## src/rtl/mem_stage_pkg.sv

```systemverilog
// Shared types and defaults for the memory-stage controller.
package mem_stage_pkg;

  typedef enum logic {
    IDLE = 1'b0,
    BUSY = 1'b1
  } state_e;

  typedef enum logic [2:0] {
    ERR_NONE     = 3'd0,
    ERR_MISALIGN = 3'd1,
    ERR_CONFLICT = 3'd2,
    ERR_MEM      = 3'd3,
    ERR_TIMEOUT  = 3'd4
  } err_cause_e;

  localparam int DEF_TIMEOUT = 20;
  localparam int DEF_CNT_W   = 5;

endpackage

```

## src/rtl/mem_wait_counter.sv

```systemverilog
// Wait-cycle counter for the BUSY state; tc flags the last allowed wait cycle.
module mem_wait_counter
  import mem_stage_pkg::*;
#(
  parameter int TIMEOUT = DEF_TIMEOUT,
  parameter int CNT_W   = DEF_CNT_W
) (
  input  logic clk,
  input  logic rst,
  input  logic clr,
  input  logic en,
  output logic tc
);

  logic [CNT_W-1:0] cnt;

  // NOTE: sequential state is always updated with non-blocking assignments so
  // every flop samples pre-edge values regardless of block ordering.
  always_ff @(posedge clk) begin
    if (rst || clr) cnt <= '0;
    else if (en)    cnt <= cnt + CNT_W'(1);
  end

  assign tc = (cnt == CNT_W'(TIMEOUT - 1));

endmodule

```

## src/rtl/mem_stage.sv

```systemverilog
// Memory-stage controller: issues one handshaked access per instruction,
// stalls the pipeline while the memory is busy and flags misalign/error/timeout.
module mem_stage
  import mem_stage_pkg::*;
#(
  parameter int TIMEOUT = DEF_TIMEOUT,
  parameter int CNT_W   = DEF_CNT_W
) (
  input  logic        clk,
  input  logic        rst,
  input  logic        validM,
  input  logic        memReadM,
  input  logic        memWriteM,
  input  logic [15:0] aluFinalM,
  input  logic [15:0] wrtDataM,
  output logic [15:0] memAddr,
  output logic [15:0] memDataIn,
  output logic        memRd,
  output logic        memWr,
  input  logic [15:0] memDataOut,
  input  logic        memDone,
  input  logic        memErr,
  output logic [15:0] memOutM,
  output logic        stallM,
  output logic        doneM,
  output logic        errM
);

  state_e      state, next_state;
  err_cause_e  cause;
  logic [15:0] rd_hold;
  logic        rd_done;
  logic        access;
  logic        timeout_tc;

  assign memAddr   = aluFinalM;
  assign memDataIn = wrtDataM;
  assign access    = validM & (memReadM | memWriteM);

  mem_wait_counter #(
    .TIMEOUT (TIMEOUT),
    .CNT_W   (CNT_W)
  ) u_wait_counter (
    .clk (clk),
    .rst (rst),
    .clr (state == IDLE),
    .en  (state == BUSY),
    .tc  (timeout_tc)
  );

  // NOTE: every signal driven here gets a default first so no path leaves it
  // unassigned, which would otherwise infer a latch.
  always_comb begin
    next_state = state;
    cause      = ERR_NONE;
    memRd      = 1'b0;
    memWr      = 1'b0;
    stallM     = 1'b0;
    doneM      = 1'b0;
    rd_done    = 1'b0;
    case (state)
      IDLE: begin
        if (!access) begin
          doneM = validM;
        end else if (memReadM && memWriteM) begin
          cause = ERR_CONFLICT;
        end else if (aluFinalM[0]) begin
          cause = ERR_MISALIGN;
        end else begin
          memRd = memReadM;
          memWr = memWriteM;
          if (memErr) begin
            cause = ERR_MEM;
          end else if (memDone) begin
            doneM   = 1'b1;
            rd_done = memReadM;
          end else begin
            stallM     = 1'b1;
            next_state = BUSY;
          end
        end
      end
      BUSY: begin
        // Inputs are frozen by stallM, so memReadM still describes the pending access.
        next_state = IDLE;
        if (memErr) begin
          cause = ERR_MEM;
        end else if (memDone) begin
          doneM   = 1'b1;
          rd_done = memReadM;
        end else if (timeout_tc) begin
          cause = ERR_TIMEOUT;
        end else begin
          stallM     = 1'b1;
          next_state = BUSY;
        end
      end
      default: next_state = IDLE;
    endcase
  end

  assign errM    = (cause != ERR_NONE);
  assign memOutM = rd_done ? memDataOut : rd_hold;

  always_ff @(posedge clk) begin
    if (rst) begin
      state   <= IDLE;
      rd_hold <= '0;
    end else begin
      state <= next_state;
      if (rd_done) rd_hold <= memDataOut;
    end
  end

endmodule

```

## config.mk

```make
export PLATFORM = ihp-sg13g2
export DESIGN_NAME = mem_stage
export DESIGN_NICKNAME = d
export VERILOG_FILES = /design/src/rtl/mem_stage_pkg.sv /design/src/rtl/mem_wait_counter.sv /design/src/rtl/mem_stage.sv
export SDC_FILE = /design/constraint.sdc
export NUM_CORES = 1
export LEC_CHECK = 0
export BUFFER_PORTS_ARGS = -buffer_cell sg13g2_buf_2
export CAP_MARGIN = 20
export CELL_PAD_IN_SITES_DETAIL_PLACEMENT = 0
export CELL_PAD_IN_SITES_GLOBAL_PLACEMENT = 2
export CORE_MARGIN = 17
export CORE_UTILIZATION = 25
export DETAILED_ROUTE_END_ITERATION = 6
export PLACE_DENSITY = 0.9
export SKIP_CTS_REPAIR_TIMING = 1
export SLEW_MARGIN = 0
export SYNTH_ARGS = -nofsm -noshare
export SYNTH_HDL_FRONTEND = slang
export SYNTH_SLANG_ARGS = --single-unit
```

## constraint.sdc

```tcl
create_clock -name clk -period 1.75 [get_ports clk]
set_input_delay 0.35 -clock clk [delete_from_list [all_inputs] [get_ports clk]]
set_output_delay 0.35 -clock clk [all_outputs]
set_load 0.02 [all_outputs]
```

=== Word level (Yosys, flattened, before mapping) ===
Cells that the tools add are included.

* $add $sub $neg: 1
* Equal/unequal tests: 1
* Muxes and demuxes: 38
* Bitwise gates (word level): 3
* Reduce and logical (&&, ||, !) cells: 3

{| class="wikitable"
|+ Operator list
! kind !! count
|-
| 1-bit two-way mux || 26
|-
| 16-bit two-way mux || 1
|-
| 3-bit two-way mux || 3
|-
| 2-bit two-way mux || 4
|-
| 1-bit one-hot mux with 2 select lines || 3
|-
| 3-bit one-hot mux with 2 select lines || 1
|-
| 5-bit by 1-bit adder with 5-bit output (second input constant) || 1
|-
| 5-bit == test (second input constant) || 1
|-
| 3-bit nonzero test || 1
|-
| 1-bit bitwise AND || 1
|-
| 1-bit logical AND || 1
|-
| 1-bit logical OR || 1
|-
| 1-bit NOT || 1
|-
| 1-bit bitwise OR || 1
|}

* Flip-flop bits (word level): 22
* Input port bits: 55
* Output and inout port bits: 53
* Logic and storage cells: 49

=== Longest topological paths before layout ===
Gate-level depths: netlist of run 1.

* Depth in word-level cells: 7
* Gate-level depth with buffers: 5
* Depth with buffers taken out: 4

=== Modules after synthesis ===
Synthesis of run 1 repeated with hierarchy kept, for this count alone.

* Cell total of the unflattened synthesis: 174
* Area, all modules: 2,830.4 sq um

{| class="wikitable"
|+ Modules (own cells, without submodules)
! module !! instances !! cells each !! area each (sq um) !! seq. area each (sq um)
|-
| mem_stage || 1 || 150 || 2,400.4 || 832.8
|-
| mem_wait_counter || 1 || 24 || 430.0 || 244.9
|}

=== Least setup slack after synthesis of run 1 ===
Ideal clock, no wire load.

* Path kind: input port to output port
* Start: input memWriteM
* End: output memOutM[0]
* Data arrival time: 1.259 ns
* Data required time: 1.400 ns
* Slack: 0.141 ns
* Stages on the path: 5
* Buffers on the path: 1
* Path through: a21o_1 > a21o_1 > nor4_2 > buf_8 > mux2_1

* Longest elaborated chain between the ends: 5
* Elaborated cells between the ends (all ways): 7
* Those cells by class: mux (4); bitwise (2); reduce/logical (1)

{| class="wikitable"
|+ RTL lines
! element !! line !! source
|-
| from (decl) || mem_stage.sv:13 || <nowiki>input logic memWriteM,</nowiki>
|-
| 1-bit bitwise OR / 1-bit logical AND (equally long branches) || mem_stage.sv:38, mem_stage.sv:65 ||
|-
| 1-bit bitwise AND / 1-bit two-way mux (equally long branches) || mem_stage.sv:38, mem_stage.sv:65 ||
|-
| 1-bit two-way mux * || mem_stage.sv:63 || <nowiki>if (!access) begin</nowiki>
|-
| 1-bit one-hot mux with 2 select lines * || mem_stage.sv:61 || <nowiki>case (state)</nowiki>
|-
| 16-bit two-way mux * || -- ||
|-
| to (decl) || mem_stage.sv:23 || <nowiki>output logic [15:0] memOutM,</nowiki>
|}

Every way passes the cells marked *; elsewhere a longest branch is shown, timed or not.

=== Worst setup path after layout of run 1 ===
* Start: input memReadM
* End: output memOutM[14]

* Longest elaborated chain between the ends: 7
* Elaborated cells between the ends (all ways): 10
* Those cells by class: mux (7); bitwise (2); reduce/logical (1)

{| class="wikitable"
|+ RTL lines
! element !! line !! source
|-
| from (decl) || mem_stage.sv:12 || <nowiki>input logic memReadM,</nowiki>
|-
| 1-bit two-way mux || mem_stage.sv:74, mem_stage.sv:88 ||
|-
| 1-bit two-way mux || mem_stage.sv:72, mem_stage.sv:86 ||
|-
| 1-bit two-way mux || mem_stage.sv:67 || <nowiki>end else if (aluFinalM[0]) begin</nowiki>
|-
| 1-bit two-way mux || mem_stage.sv:65 || <nowiki>end else if (memReadM && memWriteM) begin</nowiki>
|-
| 1-bit two-way mux || mem_stage.sv:63 ||
|-
| 1-bit one-hot mux with 2 select lines * || mem_stage.sv:61 ||
|-
| 16-bit two-way mux * || -- ||
|}

Marked as above.

==> results of run 1 <==
-- final cells by class --
class / count / share of cell area, %
multi-input combinational: 96 / 35.3
sequential: 22 / 31.8
timing repair buffer: 67 / 24.9
tie: 22 / 4.71
clock buffer: 5 / 2.14
inverter: 5 / 0.856
clock inverter: 2 / 0.321
-- critical path: stages --
cell and delay [ps]:
sg13g2_buf_16 60, sg13g2_a21o_1 130, sg13g2_a21o_1 130, sg13g2_nor4_2 200, sg13g2_buf_8 150, sg13g2_buf_16 80, sg13g2_mux2_1 170, sg13g2_buf_8 90
-- registers in the layout, summed over array words and instances (netlist names) --
register and cells:
u_wait_counter.cnt 5, rd_hold 16, state 1
-- cell families (layout without fill, tap and decap cells) --
group	after synthesis	in the layout
multiplexers	32	32
AND/OR/NAND/NOR	54	54
flip-flops	22	22
other	1	22
AO/OA/AOI/OAI	6	6
buffers and inverters	44	79
XOR/XNOR	4	4
-- cells in the mapped netlist --
library cell     number  area [um^2]
sg13g2_nand4_1        1         10.9
sg13g2_a21oi_1        1         9.07
sg13g2_xnor2_1        1         14.5
sg13g2_nand2_1        2         14.5
sg13g2_nor4_1         2         21.8
sg13g2_mux2_2         2         39.9
sg13g2_buf_8          3         70.8
sg13g2_nor3_1         2         18.1
sg13g2_nand2b_1       1         9.07
sg13g2_a22oi_1        1         10.8
sg13g2_o21ai_1        2         18.1
sg13g2_and2_1         1         9.07
sg13g2_tiehi          1         7.26
sg13g2_inv_1          5         27.2
sg13g2_nand3_1        2         18.1
sg13g2_dfrbpq_1      22         1080
sg13g2_a21o_1         2         25.4
sg13g2_nor4_2         1         21.8
sg13g2_buf_1         36          261
sg13g2_nand3b_1       1         12.7
sg13g2_nor2_1         8         58.1
sg13g2_nor2b_1       33          299
sg13g2_mux2_1        30          544
sg13g2_xor2_1         3         43.5
-- layer usage --
| metal | GRT usage (%) | vias up | share of wire [%] |
|---|---|---|---|
| Metal1 | - | 610 | - |
| Metal2 | 7.94 | 457 | 55 |
| Metal3 | 5.71 | 10 | 44 |
| Metal4 | 0.172 | 4 | 0.48 |
| Metal5 | 0 | - | 0.21 |
-- power groups by stage --
stage / logic (mW) / registers, mW / clock network (mW)
final: 0.106 / 0.685 / 0.231
after global routing: 0.116 / 0.683 / 0.268
after CTS: 0.0917 / 0.684 / 0.246
after detailed placement: 0.0913 / 0.694 / 0
after global placement: 0.0911 / 0.694 / 0
after floorplan: 0.0896 / 0.694 / 0
-- per-stage QoR --
step                      cells  TNS, ps  hold WS [ps]
final                       219        0           323
after global routing        219     -265           346
after CTS                   212        0           327
after detailed placement    205        0           313
after global placement      205        0           307
after floorplan             184        0           282
-- worst paths after layout --
path	slack, ps	cells past startpoint	end	startpoint
worst max-delay path	40	8	memOutM[14]	memReadM
worst min register to register	320	1	u_wait_counter.cnt[0]$_SDFFE_PP0P_	u_wait_counter.cnt[0]$_SDFFE_PP0P_
worst max register to register	490	6	rd_hold[7]$_SDFF_PP0_	state$_SDFF_PP0_
worst min-delay path	320	1	u_wait_counter.cnt[0]$_SDFFE_PP0P_	u_wait_counter.cnt[0]$_SDFFE_PP0P_
==> impl.org, run 1 <==
** Final layout
- Synth-to-Final Area Change :: 28.3%
- The final layout contains 274 nets.
- The library cells used most frequently in the layout, excluding fill and tap cells, are sg13g2_buf_2 (38), sg13g2_nor2b_1 (33), sg13g2_mux2_1 (30).
- Antenna Cells :: 0
- Reg area :: 1080 um^2
- The filler cells instantiated in the layout total 674.
- The library cell used most frequently in the layout, excluding fill and tap cells, is sg13g2_buf_2.
- Cells with a size suffix above 1 make up 28.3% of the layout.
- Summing all multi-input logic gate instances after layout gives 1200 um^2.
- After routing the design area is 3390 um^2.
- Final cell utilization of the core :: 33.8%

** Detailed routing
- Metal3 wire length :: 2100 um
- Routed WL per cell :: 21.7 um
- Initial DRC Count :: 47
- Total wire length after detailed routing :: 4750 um
- DR WL Metal4 :: 23 um
- Number of detailed-routing iterations run before antenna repair :: 4
- Remaining antenna violation count after routing :: 0
- Via-per-instance ratio :: 4.94
- In the final routing, the length of wire on Metal2 measures 2610 um.
- After detailed routing, the number of remaining DRC violations is 0.
- Detailed routing inserted a total of 1,081 vias.

** Power
- Sw frac :: 16.5%
- For this design the total switching power over the nets is 169 uW.
- In this run, flip-flops and latches consume 67.0% of the power.
- Summing internal, switching and leakage power gives 1.02 mW.
- The clock network burns 22.6% of the power.
- Power spread over the standard cell area amounts to 301 nW/um^2.
- Internal power contribution :: 852 uW
- Maximum ir drop on the vdd rail :: 1.16 mV
- Total leakage power :: 436 nW
- Combinational logic is responsible for 10.4% of the overall power.

** Clock tree
- After clock tree synthesis, the clock-pin slew on the worst setup and hold paths is 50 ps.
- The clock tree synthesis step divided the H-tree into 2 levels.
- Maximum root-to-sink buffer count :: 2
- Clock Sink Count :: 22
- The clock reaches the later pin of the worst-skew pair after 190 ps.
- Root cell of the clock tree :: sg13g2_buf_4
- TritonCTS built the clock tree.
- Buffers inserted during clock tree synthesis total 5.

** Timing
- The number of max-fanout violations in the final report was 0.
- Slack of the critical path :: 41.6 ps
- Fin crit share :: 97.6%
- Setup repair after global routing missed its margin :: yes
- The number of hold-slack violations in the final timing report is 0.
- Setup violations remaining at the end of the flow were counted as 0.
- Between clock sinks in the finished design, the worst skew comes to 3.71 ps.
- The clock period could shrink to 1710 ps.
- The worst pin sits at a relative slew slack of 91.4%.
- Least-Margin Pin Slew :: 215 ps
- Max Freq :: 585 MHz
- Final Max Slew Viols :: 0

** Floorplanning
- From left edge to right edge, the die measures 137 um.
- Chip Height :: 137 um
- The region available for standard cell placement spans 10,000 um^2.
- Tapcells :: 0
- The initialized floorplan defines 26 standard-cell rows.
- The initial utilization of the core area, before any placement, comes to 26.3%.
- IO Count :: 108
- The die covers 18,700 um^2.

** Critical path
- Arr. time, crit path :: 1360 ps
- The setup path with the least slack is of type in2out.
- Data on the critical path is required at its endpoint by 1400 ps.
- STA classifies the critical path startpoint as an input pin.
- Worst-path maximum fanout :: 8
- The worst setup path is captured at an output pin.

** GRT
- For this run the aggregate overflow at the end of global routing stands at 0.
- Number of antenna violations at the first check in global routing :: 0
- In the global route stage, overall resource usage came out at 3.39%.
- The first global-routing pass estimated 7110 um of wire.
- Entering global routing, the biggest net connects 9 pins.
- The via count of the first global-routing pass came to 1,155.

** Yosys
- For this run, the number of Yosys warnings is 1.
- Synthesized flop and latch total :: 22
- The cell area that synthesis handed to floorplanning was 2640 um^2.
- Cell count after synthesis :: 163
- Synthesized-area fraction occupied by xor and xnor cells :: 2.20%
- After synthesis, the share of cell area in mux cells is 22.1%.
- By area, the combinational part of the netlist is dominated by multiplexers.
- Summing the areas of all compound-gate instances in the mapped netlist gives 2.40% of the synthesized area.
- Avg Cell Area, Syn :: 16.2 um^2
- Simple logic cell fraction of the synthesized area :: 18.7%
- Proportion of synthesized chip area in sequential cells :: 40.8%
- The synthesized netlist contains 24 unique library cells.

** Placement
- Input and output buffers added on the ports amount to 45.
- Worst setup slack before clock tree synthesis :: 6.95 ps
- Global placement routability congestion :: 0.504
- Once placement finished, the instance area stood at 3020 um^2.
- Detailed placement ended at an HPWL of 3720 um.

** Flow run
- Max Cap Violations :: 0

** Run status
- Run status :: finished clean

** Hold path
- Path class of the lowest-slack min-delay path :: reg2reg
No activity file was read; power rests on OpenSTA's default activity.
==> inputs of run 2 (changes only) <==
--- a/config.mk
+++ b/config.mk
@@ -13,6 +13,7 @@
 export CORE_UTILIZATION = 25
 export DETAILED_ROUTE_END_ITERATION = 6
 export PLACE_DENSITY = 0.9
+export SETUP_SLACK_MARGIN = 0.3
 export SKIP_CTS_REPAIR_TIMING = 1
 export SLEW_MARGIN = 0
 export SYNTH_ARGS = -nofsm -noshare
==> run 2 against run 1 <==
- combinational power rose by 7%
- non-clock buffer count fell by 1
- critical path type unchanged
- total power rose by 0.43%
- die area did not move
- count of clock-buffer cells in the layout did not move
- utilization rose by 1.2 points
- wire length rose by 2.0%
- final cell count fell by 0.46%
- clock power barely moved
- hold slack got worse by 4.5 ps
- register-to-register slack got worse by 20 ps
- largest cell class unchanged
==> impl.org, run 2 (synthesized netlist as in run 1, its figures left out) <==
** GRT
- The first global-routing pass estimated 7500 um of wire.
- Global routing used 8.63% of the available Metal2 tracks.
- For this run the aggregate overflow at the end of global routing stands at 0.
- Largest net degree at the start of global routing :: 9
- GR Util All Layers :: 3.58%
- Number of antenna violations at the first check in global routing :: 0
- Global routing used 5.93% of the available Metal3 tracks.
- Metal4 Track Usage GR :: 0.0738%
- The via count of the first global-routing pass is 1,205.
- After global routing, the most crowded layer is Metal2.

** Clock tree
- Clock network latency to the later pin of the worst-skew pair :: 190 ps
- CTS H-tree depth :: 2
- Root cell of the clock tree :: sg13g2_buf_4
- Clock-pin slew was measured on the worst setup and hold paths at 50 ps.
- In this run the deepest clock path goes through 2 buffers.
- The number of clock buffers added by TritonCTS is 5.
- The clock net in this run drives a total of 22 sinks.
- TritonCTS built the clock tree.

** Hold path
- The startpoint identified for the worst hold timing path is u_wait_counter.cnt[0]$_SDFFE_PP0P_.
- Path class of the lowest-slack min-delay path :: reg2reg
- Counting instances, the worst hold path has a depth of 1.
- For hold timing, the worst endpoint is u_wait_counter.cnt[0]$_SDFFE_PP0P_.

** Placement
- DPL Wire Length :: 3760 um
- I/O Buffers :: 45
- Placed cell area :: 3060 um^2
- Global placement routability congestion :: 0.515

** Critical path
- The worst setup path is captured at an output pin.
- Reg2Reg Capture Point :: rd_hold[9]$_SDFF_PP0_
- Critical Setup Path Class :: in2out
- Reg2reg start :: state$_SDFF_PP0_
- Of all nets on the critical path, the largest fanout is 8.
- Arr. time, crit path :: 1370 ps
- R2R Setup Slk :: 470 ps
- STA classifies the critical path startpoint as an input pin.
- Measured in cells, the most critical reg-to-reg path has a length of 7.
- Critical path data required time :: 1400 ps

** Power
- IR analysis of the VDD net gives a maximum drop of 1.40 mV.
- Cell area power density :: 292 nW/um^2
- Total leakage power :: 432 nW
- Power Total :: 1.03 mW

** Timing
- Final setup violation count :: 0
- Number of max-fanout violations in the final report :: 0
- Hold violation total from the final report :: 0
- Setup repair after global routing missed its margin :: yes
- Max Clock Skew :: 1.78 ps
- Time the final worst path needs with I/O delays and setup :: 1720 ps
- Fin crit share :: 98.5%
- The worst pin sits at a relative slew slack of 89.5%.
- Max Freq :: 580 MHz
- Least-Margin Pin Slew :: 263 ps
- The max-slew violation total from the final report came to 0.

** Final layout
- The register with the most flip-flops in the layout has 16 of them.
- Leaving out fill and tap cells, the most frequent cell in the layout is sg13g2_nor2b_1.
- Non-Filler Cell Area, Final :: 3510 um^2
- The area growth from synthesis to layout is 32.9%.
- Cells with a size suffix above 1 make up 35.3% of the layout.
- The largest registers in the layout are rd_hold: 16 flops, u_wait_counter.cnt: 5 flops, state: 1 flops.
- Most frequent cells in the layout :: sg13g2_nor2b_1 (33), sg13g2_buf_2 (29), sg13g2_tiehi (22)
- Largest Register :: rd_hold
- NumNets Final :: 273
- Antenna Cells :: 0

** Detailed routing
- Detailed routing placed a total of 2130 um of wire on Metal3.
- The first detailed-routing pass ran for 2 iterations.
- Across all layers, the routed design uses 1,086 vias.
- The first routing iteration left 34 violations.
- After detailed routing, the average wire length per cell comes to 22.2 um.
- Total DRC errors in the routed layout :: 0
- For this block, wires on Metal2 add up to 2700 um.
- The detail route stage leaves a number of antenna-violating nets equal to 0.
- In the routed layout, each cell is associated on average with a via count of 4.98.
- Summed over all nets, wire length on Metal4 after detailed routing comes to 19 um.
- The final layout contains routed wiring with a total length of 4850 um.

** Flow run
- Max-cap violations in this run came to 0.

** Run status
- Run status :: finished clean

** Floorplanning
- In this run the horizontal extent of the chip is 137 um.
- The initial utilization of the core area, before any placement, comes to 26.3%.
- The die covers 18,700 um^2.
- For this design the top-level I/O count stands at 108.
- Row generation in the floorplan step produced 26 rows.
- Tapcells :: 0
- Core area :: 10,000 um^2
- Chip Height :: 137 um
-- run 2: worst max path at each step --
stage               startpoint           to  slack (ps)  cells after the start
global placement     memWriteM   memOutM[1]          40                      8
floorplan            memWriteM   memOutM[0]         140                      5
global route          memReadM  memOutM[14]         -50                      8
CTS                  memWriteM   memOutM[3]          -2                      8
finish                memReadM  memOutM[14]          30                      8
detailed placement   memWriteM   memOutM[3]          10                      8
-- run 2: worst max-delay path: stages --
cell	delay, ps
sg13g2_buf_16	60
sg13g2_a21o_1	130
sg13g2_a21o_1	130
sg13g2_nor4_2	200
sg13g2_buf_8	150
sg13g2_buf_1	80
sg13g2_mux2_2	190
sg13g2_buf_8	90
-- run 2: report_power, final --
part           switching, mW  internal (mW)
sequential           0.00152          0.684
clock                  0.119          0.109
combinational         0.0481         0.0648
total                  0.168          0.857
-- run 2: per-layer routing --
metal / vias up / share of wire (%)
Metal4: 0 / 0.39
Metal1: 607 / -
Metal5: - / 0
Metal3: 8 / 44
Metal2: 471 / 56
-- run 2: cell type report --
cell class              count  area (um^2)
flip-flops and latches     22         1080
tie cells                  22          160
inverters                   5         29.0
clock buffers               5         72.6
clock inverters             2         10.9
repair buffers             66          925
fillers                   671         6530
multi-input cells          96         1240
-- run 2: metrics by stage --
step	instances	TNS (ps)	utilization, %	hold WS (ps)	setup slack [ps]
detailed placement	206	0	30.4	309	11.8
finish	218	0	35.0	319	26.1
CTS	213	-3.77	31.2	323	-1.99
global route	218	-418	35.0	343	-45.5
global placement	206	0	30.4	309	42.0
floorplan	184	0	-	282	141
==> inputs of run 3 (changes only) <==
--- a/config.mk
+++ b/config.mk
@@ -13,6 +13,7 @@
 export CORE_UTILIZATION = 25
 export DETAILED_ROUTE_END_ITERATION = 6
 export PLACE_DENSITY = 0.9
+export RECOVER_POWER = 25
 export SETUP_SLACK_MARGIN = 0.3
 export SKIP_CTS_REPAIR_TIMING = 1
 export SLEW_MARGIN = 0
==> run 3 against run 2 <==
- first-iteration DRC count down 2.9%
- clock power about the same
- via count unchanged
- wire length about the same
- maximum frequency unchanged
- non-clock buffer count unchanged
- die area unchanged
- sequential cell count unchanged
- sequential power about the same
- register-to-register slack about the same
- largest cell class unchanged
- largest power group unchanged
- sequential share of layout area about the same
- utilization about the same
==> impl.org, run 3 (synthesized netlist as in run 1, its figures left out) <==
** Critical path
- Together, buffers and inverters on the worst path number 4.
- Critical Setup Path Class :: in2out
- In this run the register-to-register setup slack is 470 ps.
- In this run the worst path has a maximum fanout of 8.
- The worst setup path is launched from an input pin.
- Arr. time, crit path :: 1370 ps
- In this design, the largest share of critical-path delay is due to buffers and inverters.
- Data on the critical path is required at its endpoint by 1400 ps.
- The worst setup path is captured at an output pin.
- Slowest stage cell, crit path :: sg13g2_nor4_2
- Counting cells, the worst reg-to-reg path comes to 7.
- The endpoint identified for the worst register-to-register timing path is rd_hold[9]$_SDFF_PP0_.
- Reg2reg start :: state$_SDFF_PP0_
- Worst-path cell chain :: buf_16 -> a21o_1 -> a21o_1 -> nor4_2 -> buf_8 -> buf_1 -> mux2_2 -> buf_8
- For this run, the slowest stage of the critical path takes 200 ps.

** GRT
- The initial antenna violation count is 0.
- Aggregate global routing overflow :: 0
- Wire length of the first global-routing pass :: 7500 um
- Largest net degree at the start of global routing :: 9
- GR Util All Layers :: 3.58%
- Number of global-route vias before repair :: 1,205

** Timing
- Setup violations remaining at the end of the flow were counted as 0.
- The number of hold-slack violations in the final timing report came to 0.
- For the pin with the worst max-slew slack, the measured transition is 263 ps.
- Across the routed clock network, the largest skew measured is 1.78 ps.
- The clock period could shrink to 1720 ps.
- Of the available clock period, the critical path in the final layout requires 98.5%.
- The max-slew violation total from the final report came to 0.
- Number of max-fanout violations in the final report :: 0
- Max Freq :: 580 MHz
- Setup repair after global routing missed its margin :: yes
- Headroom to the max-slew limit came out at 89.5%.
- Hold Worst Slack :: 319 ps

** Hold path
- Hold Startpoint :: u_wait_counter.cnt[0]$_SDFFE_PP0P_
- Counting instances, the worst hold path has a depth of 1.
- The worst hold path terminates at u_wait_counter.cnt[0]$_SDFFE_PP0P_.
- Path class of the lowest-slack min-delay path :: reg2reg

** Final layout
- In the final layout, the share of cells above drive strength 1 is 34.9%.
- Largest registers in the final layout :: rd_hold: 16 flops, u_wait_counter.cnt: 5 flops, state: 1 flops
- Most frequent cells in the layout :: sg13g2_nor2b_1 (33), sg13g2_buf_2 (28), sg13g2_tiehi (22)
- Fill cell instance count of the final layout :: 671
- Leading cell type in the layout, fill and taps excluded :: sg13g2_nor2b_1
- The register with the most flip-flops in the layout has 16 of them.
- Ranked by flip-flop count, first place goes to rd_hold.
- The sequential cells in the finished layout cover a total of 1080 um^2.
- In the final layout, the multi-input gates occupy 1240 um^2.
- The net count of the finished layout is 273.
- From synthesis to final layout, the design area changed by 32.9%.
- 0 antenna diodes ended up in the layout.

** Floorplanning
- The die covers 18,700 um^2.
- Die W :: 137 um
- Core area :: 10,000 um^2
- Chip Height :: 137 um
- The design received a total of 0 well taps at floorplan.
- For this configuration, the core starts out at a cell density of 26.3%.
- The floorplan has 26 rows.
- IO Count :: 108

** Run status
- Run status :: finished clean

** Detailed routing
- In the routed layout, each cell is associated on average with a via count of 4.98.
- Total DRC errors in the routed layout :: 0
- For this run, the detailed router's first-pass iteration total came to 2.
- The detailed router used layers up to and including Metal4.
- Metal3 wire length :: 2130 um
- Total wire length after detailed routing :: 4850 um
- Detailed routing inserted a total of 1,086 vias.
- Dividing the detail-routed wire length by the instance count gives 22.2 um.
- Initial DRC Count :: 33
- Detailed-routing wirelength on Metal2 :: 2700 um
- In the detailed route, the total length drawn on Metal4 is 19 um.
- Once detail routing completed, the nets flagged for antenna violations numbered 0.

** Power
- In this run the power density over the cells is 292 nW/um^2.
- The design draws 1.03 mW.
- Total leakage power :: 432 nW
- Maximum ir drop on the vdd rail :: 1.40 mV

** Clock tree
- Clock network latency to the later pin of the worst-skew pair :: 190 ps
- Clock tree synthesis inserted a total of 5 buffers.
- CTS clock-pin slew for the worst setup and hold paths :: 50 ps
- Counting every sink on the clock net gives 22.
- The clock tree synthesis step divided the H-tree into 2 levels.
- The cell sitting at the root of the clock tree is a sg13g2_buf_4.
- CTS tree :: built
- The longest clock path from root to sink contains 2 buffers.

** Placement
- At the end of routability-driven placement, the weighted congestion stood at 0.515.
- I/O Buffers :: 45
- DPL Wire Length :: 3760 um

** Flow run
- Max Cap Violations :: 0
run 3: worst register-to-register path: cells and delay by family, from the launching register on:
family / cells / stage delay (ps)
AOI/OAI and AO/OA: 1 / 140
buffers and inverters: 4 / 430
DFF: 1 / 210
and+or+nand+nor: 1 / 200
muxes: 1 / 190
run 3: worst max-delay path by stage:
stage	start	to	slack, ps	cells after the start
after floorplan	memWriteM	memOutM[0]	140	5
after global placement	memWriteM	memOutM[1]	40	8
after detailed placement	memWriteM	memOutM[3]	10	8
after CTS	memWriteM	memOutM[3]	-2	8
after global routing	memReadM	memOutM[14]	-50	8
final	memReadM	memOutM[14]	30	8
run 3: layer usage:
layer   up-vias  track usage (%)
Metal3        8             5.93
Metal4        0           0.0738
Metal1      607                -
Metal2      471             8.63
Metal5        -                0
run 3: metrics by stage:
stage | util, % | cells | cell area (um^2) | setup TNS [ps] | setup slack [ps]
3_5_place_dp | 30.4 | 206 | 3060 | 0 | 11.8
4_1_cts | 31.2 | 213 | 3140 | -3.77 | -1.99
3_3_place_gp | 30.4 | 206 | 3060 | 0 | 42.0
6_report | 35.0 | 218 | 3510 | 0 | 26.1
2_1_floorplan | - | 184 | 2820 | 0 | 141
5_1_grt | 35.0 | 218 | 3510 | -418 | -45.5
run 3: where the power goes:
group	switching [mW]	internal, mW	total [mW]
Sequential	0.00152	0.684	0.685
Clock	0.119	0.109	0.228
Combinational	0.0481	0.0646	0.113
run 3: cell type report:
type                       count  area share, %
multi-input combinational     96           35.2
sequential                    22           30.7
timing repair buffer          66           26.3
tie                           22           4.55
clock buffer                   5           2.07
inverter                       5          0.826
clock inverter                 2          0.310
